[src/rtl/port_io_pkg.sv]
// Shared types and widths for the processor port I/O bridge.
package port_io_pkg;
  localparam int PORT_W = 8;
  localparam int CNT_W  = 8;

  typedef enum logic [1:0] {
    IDLE,
    PULSE,
    HOLD
  } pres_state_t;

  function automatic logic [CNT_W-1:0] to_cnt(input int v);
    return v[CNT_W-1:0];
  endfunction
endpackage

[src/rtl/port_sync_fifo.sv]
// Synchronous FIFO, DEPTH a power of two; combinational head on dout.
// Push is ignored when full and pop when empty; push and pop may coincide.
module port_sync_fifo #(
  parameter int W     = 8,
  parameter int DEPTH = 4
) (
  input  logic         clk,
  input  logic         rst,
  input  logic         push,
  input  logic         pop,
  input  logic [W-1:0] din,
  output logic [W-1:0] dout,
  output logic         full,
  output logic         empty
);
  localparam int AW = $clog2(DEPTH);
  localparam logic [AW:0] PTR_ONE = {{AW{1'b0}}, 1'b1};

  logic [W-1:0] mem [DEPTH];
  logic [AW:0]  wr_ptr;
  logic [AW:0]  rd_ptr;
  logic         do_push;
  logic         do_pop;

  // The extra pointer bit tells a full FIFO apart from an empty one.
  assign empty   = (wr_ptr == rd_ptr);
  assign full    = (wr_ptr[AW] != rd_ptr[AW]) && (wr_ptr[AW-1:0] == rd_ptr[AW-1:0]);
  assign dout    = mem[rd_ptr[AW-1:0]];
  assign do_push = push && !full;
  assign do_pop  = pop && !empty;

  always_ff @(posedge clk) begin
    if (do_push) begin
      mem[wr_ptr[AW-1:0]] <= din;
    end
  end

  always_ff @(posedge clk) begin
    if (!rst) begin
      wr_ptr <= '0;
      rd_ptr <= '0;
    end else begin
      if (do_push) begin
        wr_ptr <= wr_ptr + PTR_ONE;
      end
      if (do_pop) begin
        rd_ptr <= rd_ptr + PTR_ONE;
      end
    end
  end
endmodule

[src/rtl/port_io_bridge.sv]
// Host <-> processor port bridge: queued host bytes are presented on In_port with an
// interrupt pulse each; every Out_port change is queued back to the host (ovf if dropped).
module port_io_bridge
  import port_io_pkg::*;
#(
  parameter int DEPTH       = 4,
  parameter int INT_PULSE   = 1,
  parameter int HOLD_CYCLES = 8
) (
  input  logic              clk,
  input  logic              rst,
  input  logic [PORT_W-1:0] s_data,
  input  logic              s_valid,
  output logic              s_ready,
  output logic [PORT_W-1:0] In_port,
  output logic              intr,
  input  logic [PORT_W-1:0] Out_port,
  input  logic              HLT,
  output logic [PORT_W-1:0] m_data,
  output logic              m_valid,
  input  logic              m_ready,
  output logic              ovf
);
  localparam logic [CNT_W-1:0] CNT_ONE    = to_cnt(1);
  localparam logic [CNT_W-1:0] PULSE_LOAD = to_cnt(INT_PULSE);
  localparam logic [CNT_W-1:0] HOLD_LOAD  = to_cnt(HOLD_CYCLES);

  pres_state_t       state;
  logic [CNT_W-1:0]  cnt;
  logic [PORT_W-1:0] prev_out;

  logic              in_push;
  logic              in_pop;
  logic              in_full;
  logic              in_empty;
  logic [PORT_W-1:0] in_head;

  logic              out_push;
  logic              out_pop;
  logic              out_full;
  logic              out_empty;
  logic              out_chg;

  // Held low during reset so the host never sees a full FIFO being cleared.
  assign s_ready = rst && !in_full;
  assign in_push = s_valid && s_ready;
  assign in_pop  = (state == IDLE) && !in_empty && !HLT;

  port_sync_fifo #(
    .W     (PORT_W),
    .DEPTH (DEPTH)
  ) u_in_fifo (
    .clk   (clk),
    .rst   (rst),
    .push  (in_push),
    .pop   (in_pop),
    .din   (s_data),
    .dout  (in_head),
    .full  (in_full),
    .empty (in_empty)
  );

  always_ff @(posedge clk) begin
    if (!rst) begin
      state   <= IDLE;
      cnt     <= '0;
      In_port <= '0;
      intr    <= 1'b0;
    end else begin
      case (state)
        IDLE: begin
          if (in_pop) begin
            In_port <= in_head;
            cnt     <= PULSE_LOAD;
            intr    <= 1'b1;
            state   <= PULSE;
          end
        end
        PULSE: begin
          if (cnt <= CNT_ONE) begin
            cnt   <= HOLD_LOAD;
            intr  <= 1'b0;
            state <= HOLD;
          end else begin
            cnt <= cnt - CNT_ONE;
          end
        end
        HOLD: begin
          cnt <= cnt - CNT_ONE;
          if (cnt <= CNT_ONE) begin
            state <= IDLE;
          end
        end
        default: begin
          state <= IDLE;
          intr  <= 1'b0;
        end
      endcase
    end
  end

  // Fullness is judged before any same-cycle pop, so a full FIFO drops the change.
  assign out_chg  = (Out_port != prev_out);
  assign out_push = out_chg && !out_full;
  assign m_valid  = !out_empty;
  assign out_pop  = m_valid && m_ready;

  port_sync_fifo #(
    .W     (PORT_W),
    .DEPTH (DEPTH)
  ) u_out_fifo (
    .clk   (clk),
    .rst   (rst),
    .push  (out_push),
    .pop   (out_pop),
    .din   (Out_port),
    .dout  (m_data),
    .full  (out_full),
    .empty (out_empty)
  );

  always_ff @(posedge clk) begin
    if (!rst) begin
      prev_out <= '0;
      ovf      <= 1'b0;
    end else begin
      prev_out <= Out_port;
      if (out_chg && out_full) begin
        ovf <= 1'b1;
      end
    end
  end
endmodule
[config.mk]
export PLATFORM = ihp-sg13g2
export DESIGN_NAME = port_io_bridge
export DESIGN_NICKNAME = d
export VERILOG_FILES = /design/src/rtl/port_io_pkg.sv /design/src/rtl/port_sync_fifo.sv /design/src/rtl/port_io_bridge.sv
export SDC_FILE = /design/constraint.sdc
export NUM_CORES = 1
export LEC_CHECK = 0
export ABC_AREA = 1
export BUFFER_PORTS_ARGS = -buffer_cell sg13g2_buf_2
export CAP_MARGIN = 20
export CORE_MARGIN = 22
export CORE_UTILIZATION = 50
export CTS_BUF_LIST = sg13g2_buf_4
export CTS_CLUSTER_DIAMETER = 100
export DETAILED_ROUTE_END_ITERATION = 7
export GPL_TIMING_DRIVEN = 0
export PLACE_DENSITY = 0.82
export SYNTH_ARGS = -nofsm -noshare
export SYNTH_HDL_FRONTEND = slang
export SYNTH_SLANG_ARGS = --single-unit
export TNS_END_PERCENT = 5
[constraint.sdc]
create_clock -name clk -period 1.36 [get_ports clk]
set_input_delay 0.272 -clock clk [delete_from_list [all_inputs] [get_ports clk]]
set_output_delay 0.272 -clock clk [all_outputs]
set_load 0.01 [all_outputs]
[ihp-sg13g2_excerpts/config.mk]
# Excerpt of ihp-sg13g2/config.mk
# The design's config.mk overrides what is set with ?=.
export DONT_USE_CELLS += \
sg13g2_lgcp_1 \
sg13g2_sighold \
sg13g2_slgcp_1 \
sg13g2_dfrbp_2
export CORE_MARGIN ?= 17.5
export PLACE_DENSITY ?= 0.65
export MIN_ROUTING_LAYER    ?= Metal2
export MAX_ROUTING_LAYER    ?= Metal5
[ihp-sg13g2_excerpts/tech.lef]
# Excerpt of ihp-sg13g2/lef/sg13g2_tech.lef
LAYER Metal2
  TYPE ROUTING ;
  DIRECTION VERTICAL ;
  PITCH 0.48 ;
  WIDTH 0.20 ;
END Metal2
LAYER Metal3
  TYPE ROUTING ;
  DIRECTION HORIZONTAL ;
  PITCH 0.42 ;
  WIDTH 0.20 ;
END Metal3
LAYER Metal4
  TYPE ROUTING ;
  DIRECTION VERTICAL ;
  PITCH 0.48 ;
  WIDTH 0.20 ;
END Metal4
LAYER Metal5
  TYPE ROUTING ;
  DIRECTION HORIZONTAL ;
  PITCH 0.42 ;
  WIDTH 0.20 ;
END Metal5
# Excerpt of ihp-sg13g2/lef/sg13g2_stdcell.lef
SITE CoreSite
  CLASS CORE ;
  SIZE 0.48 BY 3.78 ;
END CoreSite
[ihp-sg13g2_excerpts/setRC.tcl]
# Excerpt of ihp-sg13g2/setRC.tcl
# Resistance in kohm and capacitance in pF, per um of wire. Final timing uses extracted values instead.
set_layer_rc -layer Metal2 -resistance 2.53519E-03 -capacitance 1.69121E-04
set_layer_rc -layer Metal3 -resistance 1.54329E-03 -capacitance 1.82832E-04
set_layer_rc -layer Metal4 -resistance 6.31424E-04 -capacitance 1.66454E-04
set_layer_rc -layer Metal5 -resistance 6.84051E-04 -capacitance 8.57431E-05
set_wire_rc -signal -resistance 2.07259E-03 -capacitance 1.73072E-04
set_wire_rc -clock -resistance 2.48603E-03 -capacitance 1.44812E-04
[ihp-sg13g2_excerpts/cells.lib]
/* An excerpt, not the whole library; the values are those that the flow read. It holds, for a
   selection of cell families, the type with the most instances after synthesis (run 1). Some cells
   of the worst setup path after synthesis (run 1) are included. Delay tables are given for some
   arcs of that path, cut to the rows and columns near its slews and loads. Where several tables fit
   an arc's edges, the slowest sets its delay; tables that set no delay on this path are left out.
   Everything else is left out. */
/* ihp-sg13g2/lib/sg13g2_stdcell_typ_1p20V_25C.lib */
library (sg13g2_stdcell_typ_1p20V_25C) {
  delay_model : table_lookup;
  capacitive_load_unit (1,pf);
  leakage_power_unit : "1pW";
  time_unit : "1ns";
  voltage_unit : "1V";
  nom_temperature : 25;
  nom_voltage : 1.2;
  operating_conditions (sg13g2_stdcell_typ_1p20V_25C) {
    process : 1;
    temperature : 25;
    voltage : 1.2;
  }
  lu_table_template (TIMING_DELAY_7x7ds1) {
    variable_1 : input_net_transition;
    variable_2 : total_output_net_capacitance;
  }
  cell (sg13g2_buf_2) {
    area : 9.072;
    pin (X) {
      direction : "output";
      function : "A";
      max_capacitance : 0.6;
      timing () {
        related_pin : "A";
        timing_sense : positive_unate;
        timing_type : combinational;
        cell_rise (TIMING_DELAY_7x7ds1) {
          index_1 ("0.0186, 0.0966");
          index_2 ("0.001, 0.0468");
          values ( \
            "0.0560683, 0.126202", \
            "0.0935084, 0.164723" \
          );
        }
      }
    }
    pin (A) {
      direction : "input";
      capacitance : 0.00261926;
    }
  }
  cell (sg13g2_buf_4) {
    area : 14.5152;
    pin (X) {
      direction : "output";
      function : "A";
      max_capacitance : 1.2;
      timing () {
        related_pin : "A";
        timing_sense : positive_unate;
        timing_type : combinational;
        cell_fall (TIMING_DELAY_7x7ds1) {
          index_1 ("0.0186, 0.0966, 0.174");
          index_2 ("0.001, 0.0936, 0.156");
          values ( \
            "0.0624446, 0.126646, 0.162059", \
            "0.0998451, 0.165055, 0.200625", \
            "0.124525, 0.191821, 0.227359" \
          );
        }
      }
    }
    pin (A) {
      direction : "input";
      capacitance : 0.00370215;
    }
  }
  cell (sg13g2_dfrbpq_1) {
    area : 48.9888;
    cell_leakage_power : 510.516;
    pin (Q) {
      direction : "output";
      function : "IQ";
      max_capacitance : 0.3;
    }
    pin (CLK) {
      direction : "input";
      capacitance : 0.00276968;
    }
    pin (D) {
      direction : "input";
      capacitance : 0.00141962;
    }
    pin (RESET_B) {
      direction : "input";
      capacitance : 0.00508666;
    }
    ff (IQ,IQN) {
      clear : "RESET_B'";
      clocked_on : "CLK";
      next_state : "D";
    }
  }
  cell (sg13g2_nand2_1) {
    area : 7.2576;
    cell_leakage_power : 81.2456;
    pin (Y) {
      direction : "output";
      function : "!(A*B)";
      max_capacitance : 0.3;
      timing () {
        related_pin : "B";
        timing_sense : negative_unate;
        timing_type : combinational;
        cell_fall (TIMING_DELAY_7x7ds1) {
          index_1 ("0.0186, 0.0966, 0.174");
          index_2 ("0.001, 0.0234");
          values ( \
            "0.0350609, 0.128175", \
            "0.0596944, 0.16506", \
            "0.0739712, 0.196359" \
          );
        }
      }
    }
    pin (A) {
      direction : "input";
      capacitance : 0.00288593;
    }
    pin (B) {
      direction : "input";
      capacitance : 0.00297812;
    }
  }
  cell (sg13g2_nand4_1) {
    area : 10.8864;
    pin (Y) {
      direction : "output";
      function : "!(A*B*C*D)";
      max_capacitance : 0.3;
      timing () {
        related_pin : "A";
        timing_sense : negative_unate;
        timing_type : combinational;
        cell_rise (TIMING_DELAY_7x7ds1) {
          index_1 ("0.0186, 0.0966, 0.174");
          index_2 ("0.001, 0.0234");
          values ( \
            "0.0272544, 0.0907524", \
            "0.0525253, 0.133998", \
            "0.0650716, 0.168484" \
          );
        }
      }
    }
    pin (A) {
      direction : "input";
      capacitance : 0.00287103;
    }
    pin (B) {
      direction : "input";
      capacitance : 0.00301034;
    }
    pin (C) {
      direction : "input";
      capacitance : 0.00302907;
    }
    pin (D) {
      direction : "input";
      capacitance : 0.00299934;
    }
  }
  cell (sg13g2_nor2_1) {
    area : 7.2576;
    cell_leakage_power : 82.9235;
    pin (Y) {
      direction : "output";
      function : "!(A+B)";
      max_capacitance : 0.3;
      timing () {
        related_pin : "A";
        timing_sense : negative_unate;
        timing_type : combinational;
        cell_rise (TIMING_DELAY_7x7ds1) {
          index_1 ("0.0186, 0.0966");
          index_2 ("0.001, 0.0234");
          values ( \
            "0.0419479, 0.172917", \
            "0.0656106, 0.20404" \
          );
        }
      }
    }
    pin (A) {
      direction : "input";
      capacitance : 0.00304068;
    }
    pin (B) {
      direction : "input";
      capacitance : 0.00291906;
    }
  }
  cell (sg13g2_xnor2_1) {
    area : 14.5152;
    pin (Y) {
      direction : "output";
      function : "!(A^B)";
      max_capacitance : 0.3;
      timing () {
        related_pin : "A";
        timing_sense : positive_unate;
        timing_type : combinational;
        when : "B";
        cell_rise (TIMING_DELAY_7x7ds1) {
          index_1 ("0.0186, 0.0966");
          index_2 ("0.001, 0.0234");
          values ( \
            "0.0729248, 0.140903", \
            "0.10391, 0.172873" \
          );
        }
      }
    }
    pin (A) {
      direction : "input";
      capacitance : 0.00562179;
    }
    pin (B) {
      direction : "input";
      capacitance : 0.00508831;
    }
  }
}
; Word level (Yosys, flattened, before mapping)
; Memories as Yosys holds them, arrays and structs flattened. A register that Yosys moved wholly into a read port is not among the register bits.
; Index checks and enable logic that the tools add are counted.
[word_totals]
output_inout_bits = 20
reg_bits = 32
mem_count = 2
ram_bits = 64
inputBits = 21
[memory_table]
columns = name, depth, word_bits, rd, rd_clocked_by_memory_dff, write_ports, line
row1 = u_in_fifo.mem, 4, 8, 1, 1, 1, port_sync_fifo.sv:19  ; logic [W-1:0] mem [DEPTH];
row2 = u_out_fifo.mem, 4, 8, 1, 1, 1, port_sync_fifo.sv:19
[classes]
n_mux = 16
reduce_logical = 25
add_sub_neg = 5
n_lt_le_gt_ge = 1
n_eq_ne = 12
n_bitwise = 1
[op_table]
columns = operator, n
row1 = 8-bit case mux with 3 select lines, 1
row2 = 8-bit two-way mux, 2
row3 = 1-bit logical AND, 13
row4 = "3-bit by 1-bit adder with 3-bit output, second input constant", 4
row5 = 2-bit two-way mux, 5
row6 = "8-bit by 1-bit <= comparator with 1-bit output, second input constant", 1
row7 = 8-bit != test, 1
row8 = "8-bit by 1-bit subtractor with 8-bit output, second input constant", 1
row9 = 3-bit equality test, 2
row10 = 1-bit zero test, 6
row11 = 1-bit two-way mux, 6
row12 = 2-bit case mux with 3 select lines, 1
row13 = 3-bit AND reduction, 2
row14 = 2-bit equality test, 2
row15 = "2-bit != test, second input constant", 2
row16 = 2-bit AND reduction, 2
row17 = 1-bit case mux with 3 select lines, 1
row18 = 3-bit nonzero test, 1
row19 = "2-bit by 1-bit equality test with 1-bit output, second input constant", 1
row20 = "2-bit equality test, second input constant", 1
row21 = 2-bit zero test, 1
row22 = 1-bit != test, 2
row23 = "2-bit by 1-bit != test with 1-bit output, second input constant", 1
row24 = 1-bit inverter, 1

; Longest topological paths before layout
; Gate-level depths: netlist (run 1).
[depth]
word_depth = 8
mapped_depth = 10
mapped_depth_nobuf = 8

; By module
; Synthesis (run 1) repeated with hierarchy kept, for this count alone.
[unflattened]
cells_unflattened = 654
area_unflattened_um2 = 10000.3
[modules_own_cells]
columns = module, instances, seq_area_each_um2, area_each_um2, cells_per_inst
row1 = port_sync_fifo (u_in_fifo), 1, 1959.6, 3713.8, 242
row2 = port_sync_fifo (u_out_fifo), 1, 1959.6, 3708.3, 242
row3 = port_io_bridge, 1, 1371.7, 2578.2, 170

; Least setup slack after synthesis (run 1)
; Ideal clock, no wire load.
[synth_timing]
path_kind = input-to-reg
start = input port Out_port[7]
end = memory u_out_fifo.mem[1][0]
required_ns = 1.241
path_stages = 9
path_buffers = 3
arrival_ns = 0.942
path_slack_ns = 0.298
cell_sequence = buf_2 xnor2_1 nand2_1 nor2_1 nand2_2 buf_4 buf_4 nand4_1 nand2_1
[synth_between]
elab_chain_len = 5
[synth_lines]
columns = item, line
row1 = from (decl), port_io_bridge.sv:17  ; input logic [PORT_W-1:0] Out_port,
row2 = 8-bit != test, port_io_bridge.sv:103  ; assign out_chg = (Out_port != prev_out);
row3 = 1-bit logical AND, port_io_bridge.sv:104  ; assign out_push = out_chg && !out_full;
row4 = 1-bit logical AND, port_sync_fifo.sv:29  ; assign do_push = push && !full;
row5 = 1-bit two-way mux, port_sync_fifo.sv:33  ; if (do_push) begin
row6 = 1-bit two-way mux (implied by the code), port_sync_fifo.sv:34  ; mem[wr_ptr[AW-1:0]] <= din;
row7 = to (decl), port_sync_fifo.sv:19
; Every way passes these cells.

; The excerpt's cells in the synthesized netlist (run 1)
[synth_cell_usage]
columns = cell, n, total_area_um2
row1 = nand2_1, 179, 1299.1
row2 = dfrbpq_1, 106, 5192.8
row3 = nor2_1, 63, 457.2
row4 = nand4_1, 32, 348.4
row5 = xnor2_1, 20, 290.3
row6 = buf_2, 18, 163.3
row7 = buf_4, 10, 145.2
row8 = types not in the excerpt (19), 219, 1991.9
row9 = total, 647, 9888.1

; Cell delays on the worst setup path before layout (run 1)
; Ideal clock, no wire load.
[synth_path_start]
path_kind = input-to-reg
port_arrival_ns = 0.2720
[synth_path_arcs]
columns = cell, pins, edge_in_out, input_slew_ns, fanout, load_cap_pF, cell_delay_ns
row1 = buf_2, A -> X, rise -> rise, 0.0000, 6, 0.0212, 0.0779
row2 = xnor2_1, A -> Y, rise -> rise, 0.0536, 1, 0.0031, 0.0932
row3 = nand2_1, B -> Y, rise -> fall, 0.0589, 1, 0.0031, 0.0570
row4 = nor2_1, A -> Y, fall -> rise, 0.0374, 1, 0.0060, 0.0770
row5 = nand2_2, B -> Y, rise -> fall, 0.0702, 5, 0.0149, 0.0822
row6 = buf_4, A -> X, fall -> fall, 0.0634, 10, 0.0306, 0.1047
row7 = buf_4, A -> X, fall -> fall, 0.0392, 10, 0.0284, 0.0914
row8 = nand4_1, A -> Y, fall -> rise, 0.0369, 1, 0.0031, 0.0395
row9 = nand2_1, B -> Y, rise -> fall, 0.0512, 1, 0.0014, 0.0472
[synth_path_end]
arrival_ns = 0.9422
required_ns = 1.2406
path_slack_ns = 0.2984

==> impl_summary.md, run 1 <==
Timing
Setup violations remaining at the end of the flow were counted as 0. The number of max-fanout violations in the final report is 1. The clock tree skew after final layout is 0.00752 ns. The final hold violation count is 0. The top achievable clock speed is 777 MHz. At the pin with the least slew margin, the transition time is 0.235 ns. The worst path needs 1.29 ns of the cycle, external delays included.

Setup repair after global routing could not meet its margin everywhere. In this run the tightest slew margin relative to its limit is 90.6%. The final max-slew violation count is 0. The worst setup slack after layout is 0.0738 ns.

The final worst-path cycle share is 94.6%.

Synthesis
The number of warnings issued by yosys is 1. After synthesis, the largest area contributor takes up 52.5% of total cell area. In this run the cell area of the synthesized design comes to 9890 um^2.

Of the synthesized area, sequential elements account for 52.5%. Each instance of the synthesized netlist takes up on average 15.3 um^2. Synthesis instantiated 26 different standard cells from the library.

The most used flip-flop cell after synthesis is dfrbpq_1. The post-synthesis sequential element count is 106. The synthesized instance count is 647. By area the synthesized netlist is led by dfrbpq_1 53%, nand2_1 13%, nor2_1 4.6%, a21oi_1 4.1%, nand3_1 3.9%. The leading area contributor after synthesis is dfrbpq_1.

Routing
The number of vias per cell after detailed routing is 5.51. In the detailed route, the total length drawn on Metal4 is 1050 um. The wire length per cell is 22.6 um. For this run, design rule violations remaining after detail routing come to 0. For this block, wires on Metal2 add up to 9700 um. The number of routed nets with antenna violations is 0.

The first TritonRoute pass finished after 6 iterations. For this block, the initial DRC count from the detailed router was 245. For this block, the via count after detailed routing is 4653. The Metal3 routed wirelength is 8280 um.

The routed wire length is 19000 um.

Global route
The global-route wire length before repair is 29600 um. The pin count of the biggest net entering global routing is 17. For this run, the total global-route usage over all layers was measured as 7.68%. The global-route congestion overflow total is 0. The number of global-route vias before repair is 4650. The number of antenna violations at the first check in global routing was 0.

Die
The initial utilization of the core area, before any placement, comes to 50.4%. The site row count is 37. The area of the die is 34100 um^2. Across the placement rows, the number of tap cells is 0. In this run the horizontal extent of the chip is 185 um. After floorplanning, the core was sized to cover 19600 um^2. 41 I/O pins were placed. The vertical die dimension is 185 um.

Clock network
The cell sitting at the root of the clock tree is a buf_4. The maximum clock path buffer count is 2. After clock tree synthesis, the clock-pin slew on the worst setup and hold paths is 0.05 ns.

The number of buffers inserted for hold repair after clock tree synthesis is 0. The clock drives 106 sinks. For the worst-skew pair, the clock arrives at the later sink with an insertion delay of 0.30 ns. The number of levels in the clock H-tree is 4. The TritonCTS clock tree is done. In this run, CTS created clock tree buffers numbering 17.

Finish
The cell area after layout is 11800 um^2. The commonest non-fill, non-tap cell in the layout is nand2_1. The repair_antennas step left the layout with diodes totalling 0. The post-layout net count is 861. The final cell count without fillers is 844. The top cell types in the final layout, fill and taps aside, are 175 x nand2_1, 106 x tiehi, 105 x dfrbpq_1. The signed area change from the synthesized netlist to the final layout is 19.1%. The fraction of layout cells with a size suffix above 1 is 15.4%. The total of fill cells in the finished design is 1048.

Status
The run finished, with violations left. The final reports fail on fanout limit.

Critical path
The worst setup path is launched from a flop. STA puts the critical path data required time at 1.09 ns. The type of the worst setup path is reg2out. The worst setup path is captured at an output port. The top fanout value on the critical path is 8. The logic depth of the worst register-to-register path is 10. For the worst setup path, the data arrival time is 1.01 ns. In this run the critical register-to-register path is launched from u_in_fifo.wr_ptr[1]$_SDFFE_PN0P_.

Placed design
The count of buffers added on input and output ports is 32. Timing analysis after detailed placement gives a worst setup slack of -0.205 ns. Summed over all nets, the half-perimeter wirelength after detailed placement is 14500 um. The final weighted congestion in routability-driven placement is 0.496. The cell count after placement is 817. The total placed instance area is 11200 um^2.

Power and ir drop
The static power due to leakage is 548 nW. The power density over cell area is 719 nW/um^2. Across the VDD grid, the largest voltage drop is 12.5 mV.

Min path
The hold path startpoint is rst. The instance count along the most critical hold path is 3. The kind of path behind the tightest hold check is in2reg.

Job
Across the run, the number of max-cap violations was 0.
==> layer usage <==
metal	track usage (%)	up-vias	part of all wire [%]
Metal1	-	2467	-
Metal2	19.5	1999	51
Metal3	11.8	187	44
Metal4	0.347	0	5.5
Metal5	0	-	0
==> what timing repair did <==
item / 4_1_cts / 5_1_grt
pin swaps: 1 / 13
gates resized for setup: 23 / 35
endpoints found under the setup margin: 51 / 51
setup buffers: 2 / 3
hold endpoints to repair: 0 / 0
==> cell usage after synthesis, types with 2 or more instances <==
library cell	n
nand3_1	42
inv_1	36
nor3_1	21
buf_1	12
buf_8	7
o21ai_1	14
nand2b_1	3
a21oi_1	45
nor2_1	63
nand4_1	32
buf_4	10
xnor2_1	20
nor2_2	2
buf_2	18
nand2_1	179
a22oi_1	9
nand2_2	7
xor2_1	4
dfrbpq_1	106
nor2b_1	11
==> final timing paths <==
check | to | slack (ns)
setup / recovery | m_data[6] | 0.07
hold / removal | cnt[7]$_SDFFE_PN0P_ | 0.16
setup reg to reg | u_in_fifo.mem[3][6]$_DFFE_PP_ | 0.08
hold reg to reg | u_out_fifo.mem[1][4]$_DFFE_PP_ | 0.29
==> area by class of cell <==
class | count | area (um^2) | area share, %
timing repair buffer | 70 | 737 | 6.25
multi-input combinational | 455 | 3970 | 33.7
tie | 106 | 769 | 6.53
clock inverter | 6 | 32.7 | 0.277
sequential | 106 | 5190 | 44.1
inverter | 38 | 225 | 1.91
buffer | 46 | 602 | 5.11
clock buffer | 17 | 247 | 2.10
==> sequential cells by signal, indices dropped and copies added, names as in the netlist, named ones only <==
| name | flops |
|---|---|
| cnt | 8 |
| In_port | 8 |
| u_out_fifo.wr_ptr | 3 |
| ovf | 1 |
| u_in_fifo.mem | 32 |
| u_in_fifo.rd_ptr | 3 |
| u_out_fifo.rd_ptr | 3 |
| intr | 1 |
| u_in_fifo.wr_ptr | 3 |
| u_out_fifo.mem | 32 |
| prev_out | 8 |
| state | 2 |
==> per-stage QoR <==
stage	power (mW)	setup TNS, ns	hold WS, ns	utilization (%)
final	8.47	0	0.161	60.1
after global routing	8.86	-0.0957	0.125	60.1
after CTS	8.35	-0.0304	0.141	58.9
after detailed placement	7.19	-4.78	0.278	57.0
after global placement	7.08	0	0.273	55.8
after floorplan	6.59	0	0.263	-
==> cell families (layout without fill, tap and decap cells) <==
family	Yosys count	in the layout	synth area share, %
xor+xnor	24	24	3.52
simple gates	363	363	29.7
flops	106	106	52.5
other cells	1	106	0.0734
buf+inv	85	177	7.84
compound gates	68	68	6.40
==> worst max-delay path: stages, from the launching register on <==
cell	delay, ns
dfrbpq_2	0.23
inv_4	0.06
buf_8	0.09
buf_16	0.07
nand2_2	0.04
a22oi_1	0.10
buf_2	0.11
==> power breakdown <==
group | switching (mW) | total (mW) | internal, mW
combinational | 1.08 | 1.92 | 0.841
clock | 0.654 | 1.13 | 0.471
sequential | 0.291 | 5.43 | 5.14
Power figures use the tool's default switching activity.
==> run 2, diff against run 1 <==
ABC_AREA = not set   (was 1)
==> run 2 against run 1 <==
  * The run still ends with fanout limit unresolved
  * Critical path depth is 1 lower
  * Largest cell class unchanged
  * Combinational power hardly changed
  * Setup slack worse by 0.033 ns
  * Design area is 4.6% lower
  * Sequential share of layout area is 2.2 points higher
  * Die area is 2.1% lower
  * Non-clock buffer count is 20 lower
  * Area after synthesis is 2.7% lower
  * First-iteration DRC count is 23% lower
  * Synthesized cell count is 35% lower
  * Critical endpoint is now m_valid
  * Clock-buffer cell count stayed put
  * Flip-flop and latch count stayed put
==> impl_summary.md, run 2 <==
Status
The run finished, with violations left. The checks that failed: fanout limit.

Die
The die covers 33400 um^2. 41 I/O pins were placed. Measured along the y axis, the die boundary spans 183 um. The die is 183 um wide. The site row count is 36. The standard cell core area is 18800 um^2. The initial cell density of the core is 51.1%. The tap cell count is 0.

Routing
The total via count in the routed design is 3467. The number of iterations in the first detailed-routing pass is 4. Once detail routing completed, the nets flagged for antenna violations numbered 0. The number of vias per cell after detailed routing is 5.71. The first routing iteration left 188 violations. The DRC violation count after routing is 0. After detailed routing, the average wire length per cell comes to 25.8 um. The routed design has 15700 um of wire.

Finish
The signed area change from the synthesized netlist to the final layout is 16.8%. The library cell used most frequently in the layout, excluding fill and tap cells, is tiehi. Cells with a size suffix above 1 make up 15.7% of the layout. The finished layout holds 607 standard cells, fillers aside. The library cells used most frequently in the layout, excluding fill and tap cells, are 106 x tiehi, 98 x dfrbpq_1, 80 x mux2_1. For this run, the share of the core covered by cells in the final layout is 59.7%. The antenna diode count is 0. The post-layout net count is 624. Summing all non-filler instances in the final layout gives an area of 11200 um^2.

Timing
The final max-slew violation count is 0. The number of max-fanout violations in the final report is 1. The worst setup slack after layout is 0.0410 ns. The final critical delay including setup and external delays is 1.32 ns. Final hold analysis gives a worst-case slack of 0.136 ns.

Static timing analysis puts the maximum clock frequency at 758 MHz. Headroom to the max-slew limit came out at 84.2%. Across the routed clock network, the largest skew measured is 0.00689 ns. At the pin with the least slew margin, the transition time is 0.397 ns. The final hold violation count is 0. The final worst-path cycle share is 97.0%. Setup violations remaining at the end of the flow were counted as 0. Setup repair after global routing could not meet its margin everywhere. Setup total negative slack on the finished layout was measured at 0 ns.

Synthesis
The number of warnings issued by yosys is 1. After synthesis, the largest area contributor takes up 54.0% of total cell area. The leading area contributor after synthesis is dfrbpq_1. In the synthesized netlist the dominant register cell turns out to be dfrbpq_1.

The distinct cell type count of the synthesized netlist is 32. The post-synthesis sequential area ratio is 54.0%. The commonest cells after synthesis are 106 x dfrbpq_1, 80 x mux2_1, 33 x and2_1. The combined area of all synthesized cells is 9620 um^2.

Counting every instance in the synthesized netlist gives 423. Synthesis inferred 106 register bits. Sorting the synthesized cells by area gives the leading types as dfrbpq_1 54%, mux2_1 15%, mux4_1 6.3%, and2_1 3.1%, buf_8 2.5%. Yosys instantiated no cell more often than dfrbpq_1. The average size of a mapped cell is 22.7 um^2.

Clock network
In this run, CTS created clock tree buffers numbering 17. Clock-pin slew was measured on the worst setup and hold paths at 0.05 ns. The clock net in this run drives a total of 106 sinks. The clock latency reported for the late side of the worst-skew pair is 0.29 ns.

The TritonCTS clock tree is done. The buffer type at the clock tree root is buf_4. The maximum clock path buffer count is 2. The number of levels in the clock H-tree is 4.

The number of buffers inserted for hold repair after clock tree synthesis is 0.

Placed design
After detailed placement, the design holds a cell count of 572. The pre-CTS worst setup slack is -0.226 ns. The final weighted congestion in routability-driven placement is 0.491.

The number of port buffers is 31. Detailed placement ended at an HPWL of 11800 um. The total placed instance area is 10800 um^2.

Critical path
The required time at the endpoint of the critical path is 1.09 ns. The type of the worst setup path is reg2out. The largest single stage delay on the critical path is 0.20 ns. Along the worst path, the maximum fanout reaches 6. STA puts the critical path data arrival time at 1.05 ns. The highest-delay cell along the critical path is nor3_2. The gate family responsible for the most delay along the worst path is buffers and inverters.

The kind of end point of the critical path is an output port. Walking the worst path, the cells encountered are buf_8 -> xor2_1 -> nor3_2 -> inv_1 -> buf_2. STA classifies the critical path startpoint as a flop. The buffers plus inverters on the worst setup path is 3.

Power and ir drop
The power consumption is 8.66 mW. The power density over cell area is 771 nW/um^2. The worst supply voltage drop on vdd is 6.73 mV.

In this run the static leakage power is 541 nW.

Global route
The number of global-route vias before repair was 3661. Entering global routing, the biggest net connects 17 pins. The number of antenna violations at the first check in global routing came to 0. The first global-routing pass estimated 24800 um of wire. The global-route congestion overflow total is 0. The global router's overall resource usage is 6.54%.

Min path
In this run the worst hold path is classified as in2reg.

Job
Across the run, the number of max-cap violations was 0.
==> run 2: cell count changes after synthesis, moves of 14 or more <==
cell,previous run,this run
nand2_1,179,15
nand4_1,32,2
nor3_1,21,7
a21oi_1,45,13
nor2_1,63,14
nand3_1,42,6
and2_1,1,33
inv_1,36,10
xnor2_1,20,4
mux4_1,0,16
mux2_1,0,80
==> run 2: worst paths after layout <==
check / startpoint / to / slack, ns / cells after the start
setup / recovery: u_out_fifo.wr_ptr[0]$_SDFFE_PN0P_ / m_valid / 0.04 / 5
hold reg to reg: ovf$_SDFFE_PN0P_ / ovf$_SDFFE_PN0P_ / 0.29 / 2
hold / removal: Out_port[5] / prev_out[5]$_SDFF_PN0_ / 0.14 / 2
setup reg to reg: u_in_fifo.rd_ptr[0]$_SDFFE_PN0P_ / u_in_fifo.mem[0][7]$_DFFE_PP_ / 0.04 / 8
==> run 2: area by class of cell <==
class / instances / area (um^2)
multi-input cells: 266 / 3840
fillers: 953 / 7580
clock buffers: 17 / 247
clock inverters: 6 / 32.7
repair buffers: 58 / 513
plain buffers: 38 / 564
inverters: 10 / 56.2
tie cells: 106 / 769
flip-flops and latches: 106 / 5210
==> run 2: logic make-up (layout without fill, tap and decap cells) <==
| logic type | Yosys count | after routing | share of synthesized area [%] |
|---|---|---|---|
| compound gates | 45 | 45 | 5.24 |
| xor+xnor | 20 | 20 | 3.02 |
| buf+inv | 50 | 129 | 6.03 |
| flops | 106 | 106 | 54.0 |
| mux | 96 | 96 | 21.4 |
| other cells | 1 | 106 | 0.0754 |
| simple gates | 105 | 105 | 10.2 |
==> run 2: routing by layer <==
metal | GRT usage (%) | wire length [um] | share of wire [%] | up-vias
Metal4 | 0.0677 | 370 | 2.4 | 0
Metal2 | 18.2 | 9340 | 60 | 1560
Metal5 | 0 | 0 | 0 | -
Metal1 | - | - | - | 1842
Metal3 | 9.01 | 5980 | 38 | 65
==> run 2: timing repair <==
item / in CTS / in global routing
setup buffers: 0 / 14
gates resized for setup: 14 / 10
endpoints found under the setup margin: 34 / 30
pin swaps: 5 / 6
==> run 2: power breakdown <==
group | switching [mW] | internal [mW] | total (mW)
sequential | 0.316 | 5.25 | 5.56
clock | 0.672 | 0.472 | 1.14
combinational | 0.816 | 1.13 | 1.95
total | 1.80 | 6.85 | 8.66
==> run 3, diff against run 2 <==
BUFFER_PORTS_ARGS = -buffer_cell sg13g2_buf_4   (was -buffer_cell sg13g2_buf_2)
==> run 3 against run 2 <==
  * The run still ends with fanout limit unresolved
  * Routed wire length up 0.45%
  * Register-to-register slack about the same
  * Hold slack barely moved
  * Critical path depth up 3
  * Highest routed layer unchanged
==> impl_summary.md, run 3 (synthesis gave the netlist of run 2 again) <==
Finish
0 antenna diodes ended up in the layout. The signed area change from the synthesized netlist to the final layout is 18.0%. In the layout the commonest cells are 106 x tiehi, 99 x dfrbpq_1, 80 x mux2_1. The final cell count without fillers is 603. The commonest non-fill, non-tap cell in the layout is tiehi. The fraction of layout cells with a size suffix above 1 is 15.6%. The total of fill cells in the finished design is 935. The cell area after layout is 11400 um^2. In the final design database the tool counted 620 nets.

Placed design
The congestion estimate from routability-driven global placement came to 0.495. Counting tap cells, the placed design contains a total of 572 instances. The wire-length estimate of the detail-placed layout is 11900 um. Summing all placed instances gives a cell area of 10900 um^2. Buffers placed on the I/O ports in this run total 31.

Die
The flow inserted 0 tap cells. The number of top-level pins is 41. The die is 183 um wide. The vertical die dimension is 183 um. The initial utilization of the core area, before any placement, comes to 51.1%.

The standard cell core area is 18800 um^2. After floorplanning, the core was divided into 36 placement rows. The die covers 33400 um^2.

Clock network
The total CTS buffers is 17. The maximum clock path buffer count is 2. The later pin in the worst-skew pair is clocked with a latency of 0.29 ns. The H-tree was split into 4 levels. The clock edge transition at the registers on the reported setup and hold paths is 0.05 ns. In this run the clock root is driven by a buf_4. TritonCTS built the clock tree. In this run, post-CTS hold repair placed 0 buffers. For this design, the sink count on the clock tree is 106.

Critical path
The worst register-to-register path begins at u_in_fifo.wr_ptr[1]$_SDFFE_PN0P_. The arrival time at the worst endpoint is 1.49 ns. The top fanout value on the critical path is 8. The critical path starts at u_in_fifo.wr_ptr[1]$_SDFFE_PN0P_. In this run the register-to-register setup slack is 0.04 ns. The kind of end point of the critical path is a flop. The logic depth of the worst register-to-register path is 8. For the worst setup path, the data required time is 1.53 ns. The endpoint identified for the worst register-to-register timing path is u_in_fifo.mem[3][6]$_DFFE_PP_. The type of the worst setup path is reg2reg. The kind of start point of the critical path is a flop.

Timing
The final hold violation count is 0. The number of max-fanout violations in the final report came to 1. Setup repair after global routing could not meet its margin everywhere. The measured slew at the worst slew-check pin is 0.383 ns. The final setup violation count is 0. The final max-slew violation count is 0.

The final critical delay including setup and external delays is 1.32 ns. Static timing analysis puts the maximum clock frequency at 755 MHz. Headroom to the max-slew limit came out at 84.7%.

The clock tree skew after final layout is 0.00796 ns. The final worst-path cycle share is 97.4%.

Power and ir drop
In this run the static leakage power is 539 nW. Across the VDD grid, the largest voltage drop is 8.68 mV. In this run the power density over the cells is 765 nW/um^2.

Routing
After detailed routing, the number of remaining DRC violations is 0. The number of violations reported at the end of detailed-routing iteration 0 is 167. The wire length per cell is 26.1 um.

The routed layout has 3480 vias. The number of iterations in the first detailed-routing pass is 4. The count of nets left with antenna violations once routing finished came out at 0.

The number of vias per cell after detailed routing is 5.77. The final layout contains routed wiring with a total length of 15800 um.

Global route
Global routing finished with a remaining overflow of 0. The global router's overall resource usage is 6.55%. The number of antenna violations at the first check in global routing came to 0. Entering global routing, the biggest net connects 17 pins. The first global-routing pass estimated 24700 um of wire. The number of global-route vias before repair is 3695.

Status
The checks that failed: fanout limit. The run finished, with violations left.

Min path
The endpoint of the worst hold-timing path is prev_out[5]$_SDFF_PN0_. The hold path startpoint is Out_port[5]. The worst hold path was traced through 2 stages. The worst hold path belongs to the class in2reg.

Job
The max-cap violation count is 0.
==> run 3: changes by cell type in the layout (fill, tap and decap cells not counted) <==
cell | previous run | this run
dfrbpq_1 | 98 | 99
buf_2 | 39 | 8
buf_8 | 15 | 13
buf_4 | 26 | 58
buf_1 | 33 | 30
nor2_2 | 2 | 3
dfrbpq_2 | 8 | 7
nor2_1 | 13 | 12
==> run 3: power by group <==
part	switching (mW)	internal [mW]	total [mW]
sequential	0.310	5.25	5.56
combinational	0.815	1.18	2.00
clock	0.658	0.471	1.13
total	1.78	6.90	8.69
==> run 3: metal layers <==
layer / vias to the layer above / wire length [um] / global-route usage [%]
Metal1: 1840 / - / -
Metal4: 0 / 388 / 0.0406
Metal5: - / 0 / 0
Metal3: 75 / 6040 / 9.08
Metal2: 1565 / 9330 / 18.2
==> run 3: how the worst max path moves through the flow <==
stage                                                    to  slack [ns]  depth (start not counted)
final                         u_in_fifo.mem[3][6]$_DFFE_PP_        0.04                          8
after global routing                                s_ready       -0.06                          5
after CTS                                           s_ready       -0.05                          5
after detailed placement     u_out_fifo.mem[3][3]$_DFFE_PP_       -0.22                          7
after global placement       u_out_fifo.mem[3][7]$_DFFE_PP_        0.06                          6
after floorplan           u_out_fifo.wr_ptr[2]$_SDFFE_PN0P_        0.17                          6
==> run 3: critical path, cell delays in order (launching register included) <==
cell and delay (ns):
dfrbpq_2 0.20, buf_8 0.08, xor2_1 0.12, nor3_2 0.20, buf_1 0.13, buf_1 0.10, nor2_1 0.06, buf_2 0.15
mux2_1 0.16
==> run 3: area by class of cell <==
| class | instances | area, um^2 | share of cell area [%] |
|---|---|---|---|
| Inverter | 10 | 56.2 | 0.496 |
| Buffer | 38 | 541 | 4.76 |
| Timing Repair Buffer | 54 | 651 | 5.74 |
| Sequential cell | 106 | 5210 | 45.9 |
| Tie cell | 106 | 769 | 6.78 |
| Multi-Input combinational cell | 266 | 3850 | 33.9 |
| Clock inverter | 6 | 32.7 | 0.288 |
| Clock buffer | 17 | 247 | 2.17 |
==> run 3: what timing repair did <==
item	in CTS	in global routing
endpoints found under the setup margin	34	31
endpoints found under the hold margin	0	0
gates resized for setup	13	11
pin swaps	3	6
setup buffers	0	10
==> run 3: per-stage QoR <==
| step | worst slack, ns | util [%] | setup TNS [ns] | total power, mW | hold WS, ns |
|---|---|---|---|---|---|
| 3_5_place_dp | -0.219 | 58.1 | -3.40 | 7.56 | 0.296 |
| 4_1_cts | -0.0487 | 59.8 | -0.0790 | 8.70 | 0.114 |
| 3_3_place_gp | 0.0636 | 57.6 | 0 | 7.44 | 0.288 |
| 6_report | 0.0356 | 60.3 | 0 | 8.69 | 0.136 |
| 2_1_floorplan | 0.170 | - | 0 | 6.97 | 0.295 |
| 5_1_grt | -0.0586 | 60.3 | -0.200 | 9.07 | 0.0906 |
